## src/rtl/rabbit_frame_reader.sv

```systemverilog
// Rabbit serial frame deserialiser: captures NUM_WORDS words of WORD_W bits per frame for the DDS FTW path.
// Define READER_PARITY_EN to add an even-parity bit after every word and reject frames that fail it.
module rabbit_frame_reader #(
    parameter int WORD_W    = 32,
    parameter int NUM_WORDS = 2,
    parameter int FRAME_LEN = 184,
    parameter int START_BIT = 120,
    parameter int MSB_FIRST = 1
) (
    input  logic                        SCLK_PE3,
    input  logic                        RST_N,
    input  logic                        SDIO_PE5,
    input  logic                        SYNC_PE4,
    output logic [NUM_WORDS*WORD_W-1:0] DATA_OUT,
    output logic                        FRAME_VALID,
    output logic [15:0]                 FRAME_COUNT,
    output logic                        PARITY_ERR
);

`ifdef READER_PARITY_EN
    localparam int STRIDE  = WORD_W + 1;
`else
    localparam int STRIDE  = WORD_W;
`endif
    localparam int END_BIT = START_BIT + NUM_WORDS * STRIDE;
    localparam int TOTAL_W = NUM_WORDS * WORD_W;
    localparam int CNT_W   = $clog2(FRAME_LEN + 1);
    localparam logic [CNT_W-1:0]   LAST_CNT = CNT_W'(FRAME_LEN - 1);
    localparam logic [TOTAL_W-1:0] ONE_HOT  = TOTAL_W'(1);

    logic [CNT_W-1:0]   bit_cnt;
    logic [TOTAL_W-1:0] shadow;
    logic [TOTAL_W-1:0] shadow_next;
    int                 n;
    int                 offset;
    int                 word_idx;
    int                 pos;
    int                 bit_idx;
    logic               in_window;
    logic               at_end;
    logic               is_data;

    // Decode the current bit index into word / bit position inside the capture window.
    always_comb begin
        n         = int'(bit_cnt);
        in_window = (n >= START_BIT) && (n < END_BIT);
        at_end    = (n == END_BIT);
        offset    = n - START_BIT;
        word_idx  = offset / STRIDE;
        pos       = offset % STRIDE;
        is_data   = in_window && (pos < WORD_W);
        bit_idx   = word_idx * WORD_W + ((MSB_FIRST != 0) ? (WORD_W - 1 - pos) : pos);
        shadow_next = (bit_cnt == '0) ? '0 : shadow;
        if (is_data) begin
            shadow_next = (shadow_next & ~(ONE_HOT << bit_idx))
                        | (TOTAL_W'(SDIO_PE5) << bit_idx);
        end
    end

`ifdef READER_PARITY_EN
    logic par_acc;
    logic par_next;
    logic err;
    logic err_next;

    // Running parity per word; the trailing bit must make the word+parity XOR to zero.
    always_comb begin
        par_next = par_acc;
        err_next = (bit_cnt == '0) ? 1'b0 : err;
        if (in_window) begin
            if (pos == 0) begin
                par_next = SDIO_PE5;
            end else if (pos < WORD_W) begin
                par_next = par_acc ^ SDIO_PE5;
            end else if ((par_acc ^ SDIO_PE5) == 1'b1) begin
                err_next = 1'b1;
            end
        end
    end
`endif

    always_ff @(posedge SCLK_PE3) begin
        if (!RST_N) begin
            bit_cnt     <= '0;
            shadow      <= '0;
            DATA_OUT    <= '0;
            FRAME_VALID <= 1'b0;
            FRAME_COUNT <= 16'd0;
`ifdef READER_PARITY_EN
            par_acc     <= 1'b0;
            err         <= 1'b0;
            PARITY_ERR  <= 1'b0;
`endif
        end else if (SYNC_PE4) begin
            // The sync edge is bit 0 of a fresh frame; any partial capture is dropped.
            bit_cnt     <= CNT_W'(1);
            shadow      <= '0;
            FRAME_VALID <= 1'b0;
`ifdef READER_PARITY_EN
            par_acc     <= 1'b0;
            err         <= 1'b0;
            PARITY_ERR  <= 1'b0;
`endif
        end else begin
            bit_cnt     <= (bit_cnt == LAST_CNT) ? '0 : bit_cnt + 1'b1;
            shadow      <= shadow_next;
            FRAME_VALID <= 1'b0;
`ifdef READER_PARITY_EN
            par_acc     <= par_next;
            err         <= err_next;
            PARITY_ERR  <= 1'b0;
            if (at_end) begin
                if (err) begin
                    PARITY_ERR  <= 1'b1;
                end else begin
                    DATA_OUT    <= shadow;
                    FRAME_VALID <= 1'b1;
                    FRAME_COUNT <= FRAME_COUNT + 16'd1;
                end
            end
`else
            if (at_end) begin
                DATA_OUT    <= shadow;
                FRAME_VALID <= 1'b1;
                FRAME_COUNT <= FRAME_COUNT + 16'd1;
            end
`endif
        end
    end

`ifndef READER_PARITY_EN
    assign PARITY_ERR = 1'b0;
`endif

endmodule

```

## config.mk

```make
export PLATFORM = ihp-sg13g2
export DESIGN_NAME = rabbit_frame_reader
export DESIGN_NICKNAME = d
export VERILOG_FILES = /design/src/rtl/rabbit_frame_reader.sv
export SDC_FILE = /design/constraint.sdc
export NUM_CORES = 1
export LEC_CHECK = 0
export BUFFER_PORTS_ARGS = -buffer_cell sg13g2_buf_2
export CAP_MARGIN = 0
export CORE_ASPECT_RATIO = 1.4
export CORE_MARGIN = 20
export CORE_UTILIZATION = 59
export CTS_BUF_LIST = sg13g2_buf_4
export DETAILED_ROUTE_END_ITERATION = 12
export PLACE_DENSITY = 0.87
export SLEW_MARGIN = 20
export SYNTH_ARGS = -nofsm -noshare
export SYNTH_HDL_FRONTEND = slang
export SYNTH_SLANG_ARGS = --single-unit
```

## constraint.sdc

```tcl
create_clock -name SCLK_PE3 -period 1.3 [get_ports SCLK_PE3]
set_input_delay 0.26 -clock SCLK_PE3 [delete_from_list [all_inputs] [get_ports SCLK_PE3]]
set_output_delay 0.26 -clock SCLK_PE3 [all_outputs]
set_load 0.01 [all_outputs]
```

# == After elaboration in Yosys (flattened, before gate mapping) ==
# Cells that the tools add are included.
# word_totals
ff_bits,153
in_bits,4
output_inout_bits,82
elab_cells,37
# op_classes
add_sub_neg,6
order_cmp,3
n_eq_ne,2
n_shift,2
mux,5
bitwise_logic,6
reduce_logical,7
# ops
op,count
64-bit 2-to-1 mux,2
64-bit bitwise AND,1
64-bit NOT,1
64-bit OR,1
1-bit by 32-bit left shift with 64-bit output,1
"1-bit by 32-bit left shift with 64-bit output, first input constant",1
32-bit by 7-bit adder with 32-bit output,1
27-bit by 1-bit adder with 27-bit output,1
"16-bit by 1-bit adder with 16-bit output, second input constant",1
"8-bit equality test, second input constant",2
"8-bit by 7-bit subtractor with 9-bit output, second input constant",1
"8-bit by 1-bit adder with 8-bit output, second input constant",1
"8-bit by 7-bit greater-or-equal comparator with 1-bit output, second input constant",1
8-bit logical NOT,1
"8-bit < comparator, second input constant",1
"6-bit by 7-bit < comparator with 1-bit output, second input constant",1
"6-bit by 6-bit subtractor with 7-bit output, first input constant",1
5-bit OR reduction,1
1-bit 2-to-1 mux,3
3-bit OR reduction,1
1-bit logical AND,2
1-bit NOT,2
2-bit AND reduction,1
2-bit OR reduction,1
1-bit bitwise AND,1

# == Logic depth before layout (Yosys ltp) ==
# Gate-level depths: netlist of run 1.
# logic_depth
ltp_word,10
depth_mapped,9
mapped_depth_nobuf,4

# == Worst setup path after synthesis of run 1 ==
# Ideal clock, no wire load.
# synth_path
path_kind,reg2reg
startpoint,register bit_cnt[4]
endpoint,register FRAME_COUNT[14]
setup_time_ns,0.118
arrival_ns,1.035
path_slack_ns,0.147
path_stages_with_launch,9
path_buffers,4
synth_period_minus_slack_ns,1.153
cell_sequence,dfrbpq_1 -> buf_8 -> and3_1 -> buf_8 -> and4_1 -> buf_8 -> buf_8 -> nand4_1 -> mux2_1
# synth_between
elab_chain_len,2
# synth_lines
item,line_no,source
start: declaration,31,logic [CNT_W-1:0] bit_cnt;
start signal: assignment,105,bit_cnt <= (bit_cnt == LAST_CNT) ? '0 : bit_cnt + 1'b1;
8-bit equality test,47,at_end = (n == END_BIT);
2-bit AND reduction (no source line),-,
end signal: assignment,125,FRAME_COUNT <= FRAME_COUNT + 16'd1;
end: declaration,16,"output logic [15:0] FRAME_COUNT,"
# Every way passes these cells.
# A chain may end at the register's enable or synchronous reset.

# == Final worst setup path of run 1 ==
# layout_path
startpoint,register bit_cnt[1]
endpoint,register DATA_OUT[58]
# layout_between
elab_chain_len,2
# layout_lines
item,line_no,source
8-bit equality test,47,
2-bit AND reduction (no source line),-,
end signal: assignment,123,DATA_OUT <= shadow;
end: declaration,14,"output logic [NUM_WORDS*WORD_W-1:0] DATA_OUT,"
# Every way passes these cells.

==> run summary, run 1 <==
The part of the cycle the worst path needs is 96.3%. The logs give 40.2 mm for the first-pass GRT wire length and 0.0481 ns for the least setup slack across all paths after layout. The power per cell area is 563 nW/um^2. The type of the worst setup path is reg2reg. The quantity of hold-fixing buffers added after cts came out at 0.

For the HPWL reported at the end of detailed placement, the log shows 19.9 mm. Among all flip-flop cells after synthesis, the most frequent one is sg13g2_dfrbpq_1. In this run the remaining antenna-violating nets after routing total 0. In the global route stage, Metal4 resource usage came out at 0.233%.

The global-route track usage on Metal3 is 13.3%, and the count of input and output buffers is 84. Effective utilization at floorplan: 60.7%. Metal2 layer usage reported by global route: 25.4%. The logs give 0 for the number of endpoints with negative hold slack in the final report and 1,114 for the number of nets in the layout. The required time reported for the critical path endpoint is 1.55 ns, and the multiplexer share of the synthesized area is 2.99%. The transition time at the pin with the least slew margin works out to 0.241 ns. Yosys attributes the largest share of cell area to sg13g2_dfrbpq_1 (56%), sg13g2_nand2_1 (9.9%), sg13g2_a21oi_1 (6.3%), sg13g2_mux2_1 (3.0%), sg13g2_nand3_1 (2.6%). The number of global-route vias before repair is 6,186, and the total negative slack is 0 ns.

The routed design could run at a clock period as short as 1.25 ns. The count of max-cap constraint violations is 0. The run finished, with violations left.

Number of antenna cells inserted: 0. Of the total synthesized cell area, the portion taken by XOR and XNOR cells is 0.543%. For the total number of yosys warnings, the log shows 1.

Routability-driven placement finished with a final weighted congestion of 0.519. Clock-pin slew was measured on the worst setup and hold paths at 0.04 ns. In this run the worst path has a maximum fanout of 8. The worst setup path is captured at a flip-flop.

The number of buffers inserted during clock tree synthesis is 49, and the sequential element share of the synthesized area is 56.1%. The worst hold path belongs to the class in2reg. The vertical die dimension is 218 um. Boundary pin count: 86.

Max-fanout violation count: 1. Clock tree synthesis selected as its root buffer the cell sg13g2_buf_4. After Yosys synthesis, and, or, nand and nor cells account for 23.7% of the synthesized area.

Prior to clock tree synthesis, the placed netlist has a worst setup slack of 0.00600 ns. The area added between synthesis and finish came out at 21.5%. Synthesis inferred 153 register bits. Measured along the x axis, the die boundary spans 167 um.

Number of max-slew violations in the final report: 0. The wire length per cell is 22.9 um. The busiest layer in global routing was Metal2. The average instance in the mapped netlist occupies 17.2 um^2.

The area of the die was 36,500 um^2. STA classifies the critical path startpoint as a flip-flop. The largest net degree at the start of global routing was 17. For the synthesized area, the log shows 13,400 um^2. Counting along the longest clock path gives a buffer depth of 3. The top cell types in the final layout, fill and taps aside, are sg13g2_nand2_1 (183), sg13g2_tiehi (153), sg13g2_dfrbpq_1 (151). For this run, the detailed router's first-pass iteration total came to 4.

For the combined global-route utilization of all metal layers, the log shows 9.36%. Worst slew margin relative to its limit: 90.4%. In this run, the number of DRC markers left after iteration 0 of detailed routing was 374. The maximum level of the CTS H-tree was 5; the number of standard cells after synthesis was 776. The library cell used most frequently in the layout, excluding fill and tap cells, is sg13g2_nand2_1.

The number of cell rows was 46; the peak supply drop was 6740 uV. The leakage power is 440 nW, and the fmax is 0.799 GHz. STA puts the critical path data arrival time at 1.50 ns.

Core area: 22,000 um^2. Setup repair after global routing could not meet its margin everywhere. After synthesis, the largest family of logic cells by area is simple AND/OR/NAND/NOR gates. Mean number of vias per cell: 5.62. TritonCTS built the clock tree. The fraction of post-synthesis cell area in the top cell type by area is 56.1%. Cells with a size suffix above 1 make up 16.1% of the layout. The post-route clock skew was 0.0138 ns. The logs give 0 for the number of tapcells and 0 for the number of antenna violations at the first check in global routing. Clock tree synthesis found a total of 153 sinks. The total wire length was 25.5 mm. The clock insertion delay at the later pin of the skew report came out at 0.39 ns. The routed layout has 6,263 vias. The biggest area contributor in the post-synthesis netlist is sg13g2_dfrbpq_1. The total overflow reported by the global router was 0.

The logs give 35 for the number of different library cells in the post-synthesis netlist and 0 for the number of DRC violations after detailed routing. The synthesized netlist devotes 10.6% of its cell area to compound gates. The checks that failed: fanout limit. Setup violations remaining at the end of the flow were counted as 0.
-- flip-flops by register name, indices dropped and copies added, names as in the netlist --
signal	cells
FRAME_VALID	1
shadow	64
FRAME_COUNT	16
DATA_OUT	64
bit_cnt	8
-- repair_timing --
item | CTS | global route
setup endpoints to repair | 0 | 74
setup buffers | 0 | 2
gates resized for setup | 0 | 9
-- per-layer routing --
metal | wire, um | vias to the layer above
Metal5 | 0 | -
Metal4 | 1140 | 0
Metal3 | 10200 | 190
Metal2 | 14200 | 2774
Metal1 | - | 3299
-- power by group --
| part | total (mW) | internal, mW | switching (mW) |
|---|---|---|---|
| Combinational | 0.219 | 0.0454 | 0.173 |
| Sequential | 6.36 | 6.36 | 0.00413 |
| Clock | 2.57 | 1.39 | 1.18 |
-- synth_stat cells (8+ instances only) --
library cell / n
sg13g2_inv_1: 11
sg13g2_a21oi_1: 93
sg13g2_or4_1: 9
sg13g2_nand3b_1: 8
sg13g2_buf_2: 31
sg13g2_buf_1: 26
sg13g2_mux2_1: 22
sg13g2_o21ai_1: 26
sg13g2_nand2_1: 183
sg13g2_nor2_1: 32
sg13g2_and2_1: 28
sg13g2_or3_1: 10
sg13g2_a22oi_1: 14
sg13g2_a221oi_1: 13
sg13g2_or2_1: 8
sg13g2_dfrbpq_1: 153
sg13g2_nand3_1: 38
sg13g2_nor3_1: 11
sg13g2_nand4_1: 10
-- cells by family after synthesis --
logic type,count (synthesis)
muxes,22
DFF,153
buffers and inverters,82
AOI/OAI and AO/OA,146
and+or+nand+nor,366
other,2
xor gates and xnor gates,5
-- worst max-delay path: stages, from the launching register on --
cell and delay (ns):
sg13g2_dfrbpq_1 0.25, sg13g2_nor3_1 0.17, sg13g2_and4_1 0.23, sg13g2_buf_2 0.14
sg13g2_buf_4 0.14, sg13g2_nand2_1 0.08, sg13g2_a21oi_1 0.10
-- per-stage QoR --
step                instances  total power [mW]  instance area [um^2]  util, %  hold WS [ns]
finish                   1115              9.15                 16200     73.7         0.111
global route             1115              9.40                 16200     73.7        0.0812
floorplan                 928              6.58                 14500        -         0.267
CTS                      1113              9.16                 16200     73.5        0.0931
detailed placement       1057              6.64                 15500     70.1         0.283
global placement         1057              6.64                 15500     70.1         0.279
-- area by class of cell --
type / instances / area, um^2
Timing Repair Buffer: 202 / 1740
Multi-Input combinational cell: 539 / 5070
Clock inverter: 7 / 38.1
Sequential cell: 153 / 7500
Tie cell: 154 / 1120
Inverter: 11 / 59.9
Fill cell: 996 / 5790
Clock buffer: 49 / 711
-- final timing paths --
check                                  from  cells after the start  slack (ns)           end
worst min register to register  DATA_OUT[7]                      2        0.29   DATA_OUT[7]
worst min-delay path               SDIO_PE5                      3        0.11    shadow[56]
worst max-delay path             bit_cnt[1]                      6        0.05  DATA_OUT[58]
worst max register to register   bit_cnt[1]                      6        0.05  DATA_OUT[58]
Power figures use the tool's default switching activity.
==> inputs of run 2 (changes only) <==
--- a/config.mk
+++ b/config.mk
@@ -9,10 +9,11 @@
 export CAP_MARGIN = 0
 export CORE_ASPECT_RATIO = 1.4
 export CORE_MARGIN = 20
-export CORE_UTILIZATION = 59
+export CORE_UTILIZATION = 50
 export CTS_BUF_LIST = sg13g2_buf_4
 export DETAILED_ROUTE_END_ITERATION = 12
-export PLACE_DENSITY = 0.87
+export PLACE_DENSITY = 0.83
+export REMOVE_ABC_BUFFERS = 1
 export SLEW_MARGIN = 20
 export SYNTH_ARGS = -nofsm -noshare
 export SYNTH_HDL_FRONTEND = slang
==> run 2 against run 1 <==
Compared with the run above:
- the flow still finishes with violations (fanout limit)
- fmax increased by 1.2%
- die area increased by 14%
- hold slack improved by 0.017 ns
- first-iteration DRC count increased by 0.53%
- routed wire length decreased by 2.3%
- combinational power about the same
- cell area increased by 1.1%
==> run summary, run 2 (synthesis gave the netlist of run 1 again) <==
The flow ran to the end, but the final reports show violations. The final reports fail on fanout limit. Registers are responsible for 69.6% of the overall power. The tools report the setup-violating endpoint count in the final report as 0.

The path with the worst hold slack has its endpoint at shadow[56]. For this design the ratio of total power to cell area is 557 nW/um^2. The tools report the launching element type of the critical path as a flip-flop. The tools report the max-fanout violation count as 1. The startpoint of the lowest-slack hold path was SDIO_PE5. The run gives 0 as the number of nets with antenna violations after routing.

The die covers 41,600 um^2. Of the available clock period, the critical path in the final layout requires 95.1%. After the last flow step, the layout net total stands at 1,116. Combined global-route utilization of all metal layers: 8.04%. The number of hold buffers added after CTS was 0. The required time reported for the critical path endpoint is 1.53 ns, and the area added between synthesis and finish is 22.8%.

Of all nets on the critical path, the largest fanout is 8. Before antenna repair, the detailed router went through 5 iterations. The run gives 0 as the total overflow reported by the global router. At the worst endpoint, the arrival time is 1.47 ns. By startpoint and endpoint, the worst setup path is classified as reg2reg. After detailed routing, the total wire length is 24.9 mm.

For the share of power burned in combinational logic, the log shows 2.4%. Setup repair after global routing could not meet its margin everywhere. The tools report the DRC violation total after the first TritonRoute iteration as 376. The worst-case IR drop observed on VDD is 6570 uV.

For the first-pass GRT wire length, the log shows 39.1 mm. The endpoint identified for the worst register-to-register timing path is shadow[10]. The class of the most critical hold timing path was in2reg. The internal portion of the total power is 7.80 mW. The logs give 1.34 mW for the switching power and 86 for the boundary pin count. Clock root buffer master: sg13g2_buf_4. The number of antenna violations at the first check in global routing is 0, and the slack of the worst reg-to-reg path is 0.06 ns. The die span in x is 178 um. The filler cell count was 1,347. TritonCTS built the clock tree. The clock sink total is 153, and the post-route clock skew is 0.0147 ns. The number of cells on the worst reg-to-reg path is 6.

The design received a total of 0 well taps at floorplan. For the maximum level of the CTS H-tree, the log shows 5. The number of cell rows is 50. The tools report the fmax as 0.809 GHz. The logs give 0 for the number of max-slew violations in the final report and 63.1% for the final design utilization. Counting along the longest clock path gives a buffer depth of 3. On the final layout, the worst hold slack is 0.128 ns. The final critical-path required period came out at 1.24 ns. For the pin with the worst max-slew slack, the measured transition is 0.259 ns.

After detailed routing, the number of remaining DRC violations is 0. Clock tree synthesis inserted a total of 49 buffers. Net switching is 14.7% of the power.

The tools report the number of antenna cells inserted as 0. The clock reaches the later pin of the worst-skew pair after 0.39 ns. The clock transition at the registers of the reported paths is 0.04 ns, and the vertical die dimension is 233 um. The leakage power was 673 nW. The worst setup path is captured at a flip-flop. The initial utilization of the core area, before any placement, comes to 51.3%. The startpoint identified for the worst register-to-register timing path is bit_cnt[2].

Across the run, the number of max-cap violations was 0. The library cells used most frequently in the layout, excluding fill and tap cells, are sg13g2_nand2_1 (182), sg13g2_tiehi (153), sg13g2_dfrbpq_1 (150). The final estimated routing congestion in global placement is 0.490, and the number of global-route vias before repair is 6,207.

The number of endpoints with negative hold slack in the final report is 0, and the share of final-layout standard cells stronger than drive strength 1 is 17.2%. Dividing the detail-routed wire length by the instance count gives 22.3 um. The region available for standard cell placement spans 26,000 um^2.

The run gives 0 ns as the total negative slack. Using the TritonRoute via totals, the vias-per-cell ratio works out to 5.63. The HPWL reported at the end of detailed placement was 19.1 mm; the largest net degree at the start of global routing was 17. For this block, the via count after detailed routing is 6,285. In the final layout, the registers with the most flip-flops are DATA_OUT x64, shadow x64, FRAME_COUNT x16. The share of total power dissipated in the clock network is 28.0%.

The worst slew margin relative to its limit is 89.7%. Leaving out fill and tap cells, the most frequent cell in the layout is sg13g2_nand2_1. Along the worst hold path, the cell count comes to 3. Port buffering added 84 buffers.
[run 2: what timing repair did]
| item | CTS | global route |
|---|---|---|
| setup buffers | 0 | 1 |
| setup endpoints to repair | 8 | 48 |
| pin swaps | 0 | 1 |
| gates resized for setup | 3 | 4 |
[run 2: worst max-delay path by stage]
| stage | start | end | slack, ns | cells past startpoint |
|---|---|---|---|---|
| global route | bit_cnt[0] | shadow[47] | -0.02 | 6 |
| floorplan | bit_cnt[4] | FRAME_COUNT[8] | -1.54 | 4 |
| global placement | SYNC_PE4 | DATA_OUT[44] | 0.04 | 7 |
| finish | bit_cnt[2] | shadow[10] | 0.06 | 6 |
| detailed placement | SYNC_PE4 | DATA_OUT[6] | -0.06 | 8 |
| CTS | bit_cnt[4] | DATA_OUT[6] | 0.03 | 7 |
[run 2: final cells by class]
cell class                      count  area (um^2)  area share (%)
Multi-Input combinational cell    539         5070            30.9
Clock buffer                       49          711            4.33
Sequential cell                   153         7500            45.7
Clock inverter                      7         38.1           0.232
Inverter                           11         59.9           0.365
Timing Repair Buffer              204         1920            11.7
Tie cell                          154         1120            6.81
[run 2: power by group through the flow]
stage	sequential, mW	clock (mW)	combinational [mW]
after floorplan	6.44	0	0.112
after global placement	6.44	0	0.203
after detailed placement	6.44	0	0.205
after CTS	6.36	2.61	0.207
after global routing	6.35	2.82	0.246
final	6.36	2.56	0.217
[run 2: through the flow]
stage	setup slack (ns)	total power, mW	cells	area, um^2
floorplan	-1.54	6.55	857	13700
global placement	0.0362	6.64	1059	15600
detailed placement	-0.0558	6.64	1060	15600
CTS	0.0301	9.18	1116	16400
global route	-0.0220	9.42	1117	16400
finish	0.0634	9.14	1117	16400
[run 2: per-layer routing]
| layer | wire length [um] | share of wire (%) | global-route usage [%] | vias to the layer above |
|---|---|---|---|---|
| Metal5 | 0 | 0 | 0 | - |
| Metal4 | 1210 | 4.9 | 0.300 | 0 |
| Metal3 | 9900 | 40 | 11.1 | 192 |
| Metal2 | 13800 | 55 | 21.9 | 2798 |
| Metal1 | - | - | - | 3295 |
[run 2: critical path, cell delays in order, from the launching register on]
cell and delay (ns):
sg13g2_dfrbpq_1 0.27, sg13g2_inv_1 0.16, sg13g2_buf_1 0.14, sg13g2_nor2_1 0.12, sg13g2_buf_1 0.18, sg13g2_nand2_1 0.08, sg13g2_a221oi_1 0.14
==> inputs of run 3 (changes only) <==
--- a/config.mk
+++ b/config.mk
@@ -10,8 +10,8 @@
 export CORE_ASPECT_RATIO = 1.4
 export CORE_MARGIN = 20
 export CORE_UTILIZATION = 50
-export CTS_BUF_LIST = sg13g2_buf_4
 export DETAILED_ROUTE_END_ITERATION = 12
+export GPL_TIMING_DRIVEN = 0
 export PLACE_DENSITY = 0.83
 export REMOVE_ABC_BUFFERS = 1
 export SLEW_MARGIN = 20
==> run 3 against run 2 <==
Compared with the run above:
- the run ends with fanout limit, setup timing unresolved
- fmax down 7.9%
- global-route usage rose by 1.4 points
- non-clock buffer count is 16 higher
- via count increased by 10%
- sequential power hardly changed
- clock-buffer cell count stayed put
==> run summary, run 3 (synthesis gave the netlist of run 1 again) <==
The share of power burned in combinational logic is 2.1%, and the max-fanout violation count is 1. The worst-case IR drop observed on VDD is 48,700 uV. The die span in x came out at 178 um.

The number of max-slew violations in the final report was 0. In the layout the commonest cells are sg13g2_nand2_1 (180), sg13g2_tiehi (153), sg13g2_dfrbpq_1 (148). Part of the cycle the worst path needs: 103%. The clock transition at the registers of the reported paths was 0.03 ns; the arrival time at the worst endpoint was 1.58 ns. With fillers left out, the area of the finished cells amounts to 17,700 um^2. For this block, the routed nets add up to 31.2 mm of wire. Summed over all cells, the static leakage comes to 657 nW. The placed instances occupy a cell area of 15,100 um^2. The tools report the number of endpoints with negative hold slack in the final report as 0. The launching element type of the critical path was a flip-flop. Summed over all nets, the switching power comes to 1.84 mW. The library cell used most frequently in the layout, excluding fill and tap cells, is sg13g2_nand2_1.

The combined global-route utilization of all metal layers is 9.43%, and the top fanout value on the critical path is 8. 0 antenna diodes ended up in the layout. The post-route clock skew is 0.00745 ns. The run gives 5 as the maximum level of the CTS H-tree. Pin placement for this block handled 86 I/O pins. The final reports fail on fanout limit, setup timing. The filler cell count is 1,146. The transition time at the pin with the least slew margin works out to 0.337 ns. Once detail routing completed, the nets flagged for antenna violations numbered 0. Entering global routing, the biggest net connects 17 pins. Including well taps, the total number of placed cells is 1,024.

The cell-internal power was 10.1 mW. The logs give 6,604 for the number of global-route vias before repair and 0 for the number of antenna violations at the first check in global routing. Class of the most critical hold timing path: in2reg.

The effective utilization at floorplan is 51.3%, and the clock insertion delay at the later pin of the skew report is 0.37 ns. The least setup slack across all paths after layout is -0.0430 ns. Counting I/O delays and the setup requirement, the final critical path takes 1.34 ns. Most frequent cell on the critical path: sg13g2_buf_4.

The power per cell area works out to 675 nW/um^2. For the final routed database, the setup TNS stands at -0.529 ns. Post-route total power: 11.9 mW. In the routed design, unresolved DRC markers number 0. The first global-routing pass estimated 45.1 mm of wire. The logs give 153 for the clock sink total and 44.4% for the portion of total power attributed to the clock network. The root buffer cell chosen for the clock tree is sg13g2_buf_8.

The tools report the core area as 26,000 um^2. Type of the worst setup path: reg2reg. Dividing the detail-routed wire length by the instance count gives 27.5 um.

Setup repair after global routing could not meet its margin everywhere. The HPWL reported at the end of detailed placement came out at 20.5 mm. The flow ran to the end, but the final reports show violations. In this run the core area contains 50 standard-cell rows. Cells fill 67.9% of the core in the end. The terminus of the critical flop-to-flop path was shadow[51]. The start point of the critical path is bit_cnt[4]. The largest registers in the layout are DATA_OUT x64, shadow x64, FRAME_COUNT x16. The pre-antenna-repair detailed-routing pass consisted of 4 iterations.

Routability-driven placement finished with a final weighted congestion of 0.488. The largest single stage delay on the critical path is 0.23 ns. The total overflow reported by the global router is 0. The endpoint of the worst setup timing path was shadow[51]. For flop-to-flop paths, the worst setup slack is -0.04 ns. The die covers 41,600 um^2. The number of clock buffers added by TritonCTS is 49. In this run the tool buffered the top-level ports with 84 buffer cells. The die is 233 um tall. The required time reported for the critical path endpoint was 1.53 ns. Across the run, the number of max-cap violations was 0. The number of hold buffers added after CTS was 0. For this run, the post-layout net count is 1,132. Excluding fillers, the count of instances in the completed layout stands at 1,133.

Compared with the post-synthesis result, the final layout area differs by 32.3%. Sequential cells account for 53.5% of the total power. The worst hold path passes through 3 cells.

TritonCTS built the clock tree. The tools report the worst-case clock buffer depth as 3. In the routed layout, each cell is associated on average with a via count of 6.11. The startpoint identified for the worst register-to-register timing path is bit_cnt[4]. The run gives 0 as the number of tapcells.

The tools report the type of destination of the critical path as a flip-flop. The share of final-layout standard cells stronger than drive strength 1 is 20.5%, and the fmax is 0.745 GHz. For this block, the initial DRC count from the detailed router was 481. The switching share of power is 15.4%.

The tools report the number of vias in the routed layout as 6,923. The signal on the critical path passes through buf_8 > buf_1 > nor4_2 > a21oi_2 > buf_4 > buf_4 > buf_4 > a22oi_1 > a21oi_1. The logs give 86.5% for the worst slew margin relative to its limit and 29 for the setup-violating endpoint count in the final report. For the worst flop-to-flop path, the logic depth is 9.

The master of the slowest instance on the critical path was sg13g2_nor4_2.
run 3: cell count changes in the layout (fill, tap and decap cells not counted), sizes merged:
| cell | delta |
|---|---|
| buf | +16 |
run 3: critical path: cells and delay by family, from the launching register on:
kind            cells  cell delay (ns)
flops               1             0.19
simple gates        1             0.23
buf+inv             5             0.49
compound gates      3             0.29
run 3: area by class of cell:
type	instances	area [um^2]	share of cell area, %
repair buffers	220	2260	12.8
clock buffers	49	1500	8.51
clock inverters	7	38.1	0.215
inverters	11	67.1	0.380
tie cells	154	1120	6.32
multi-input cells	539	5190	29.4
flip-flops and latches	153	7500	42.4
run 3: worst min-delay path by stage:
stage	start	end
floorplan	shadow[2]	shadow[2]
finish	SDIO_PE5	shadow[62]
global route	SDIO_PE5	shadow[56]
detailed placement	shadow[36]	shadow[36]
CTS	SDIO_PE5	shadow[56]
global placement	shadow[1]	shadow[1]
run 3: repair_timing:
item	4_1_cts	5_1_grt
pin swaps	7	15
cloned	0	0
setup endpoints to repair	149	122
setup buffers	26	33
gates resized for setup	76	62
run 3: power by group through the flow:
| stage | sequential (mW) | combinational (mW) | clock [mW] |
|---|---|---|---|
| after global routing | 6.38 | 0.279 | 5.53 |
| after CTS | 6.38 | 0.212 | 5.30 |
| final | 6.38 | 0.254 | 5.30 |
| after global placement | 6.44 | 0.161 | 0 |
| after detailed placement | 6.43 | 0.200 | 0 |
| after floorplan | 6.44 | 0.112 | 0 |
run 3: per-stage QoR:
stage          hold WS [ns]  setup WS (ns)
2_1_floorplan         0.267          -1.54
3_3_place_gp          0.278          -3.16
3_5_place_dp          0.280         -0.884
4_1_cts               0.112       -0.00143
5_1_grt               0.119         -0.115
6_report              0.125        -0.0430
run 3: metal layers:
metal	vias to the layer above	global-route usage [%]	wire, um
Metal4	0	0.569	2780
Metal5	-	0	0
Metal1	3334	-	-
Metal2	3188	25.4	16300
Metal3	401	13.1	12100
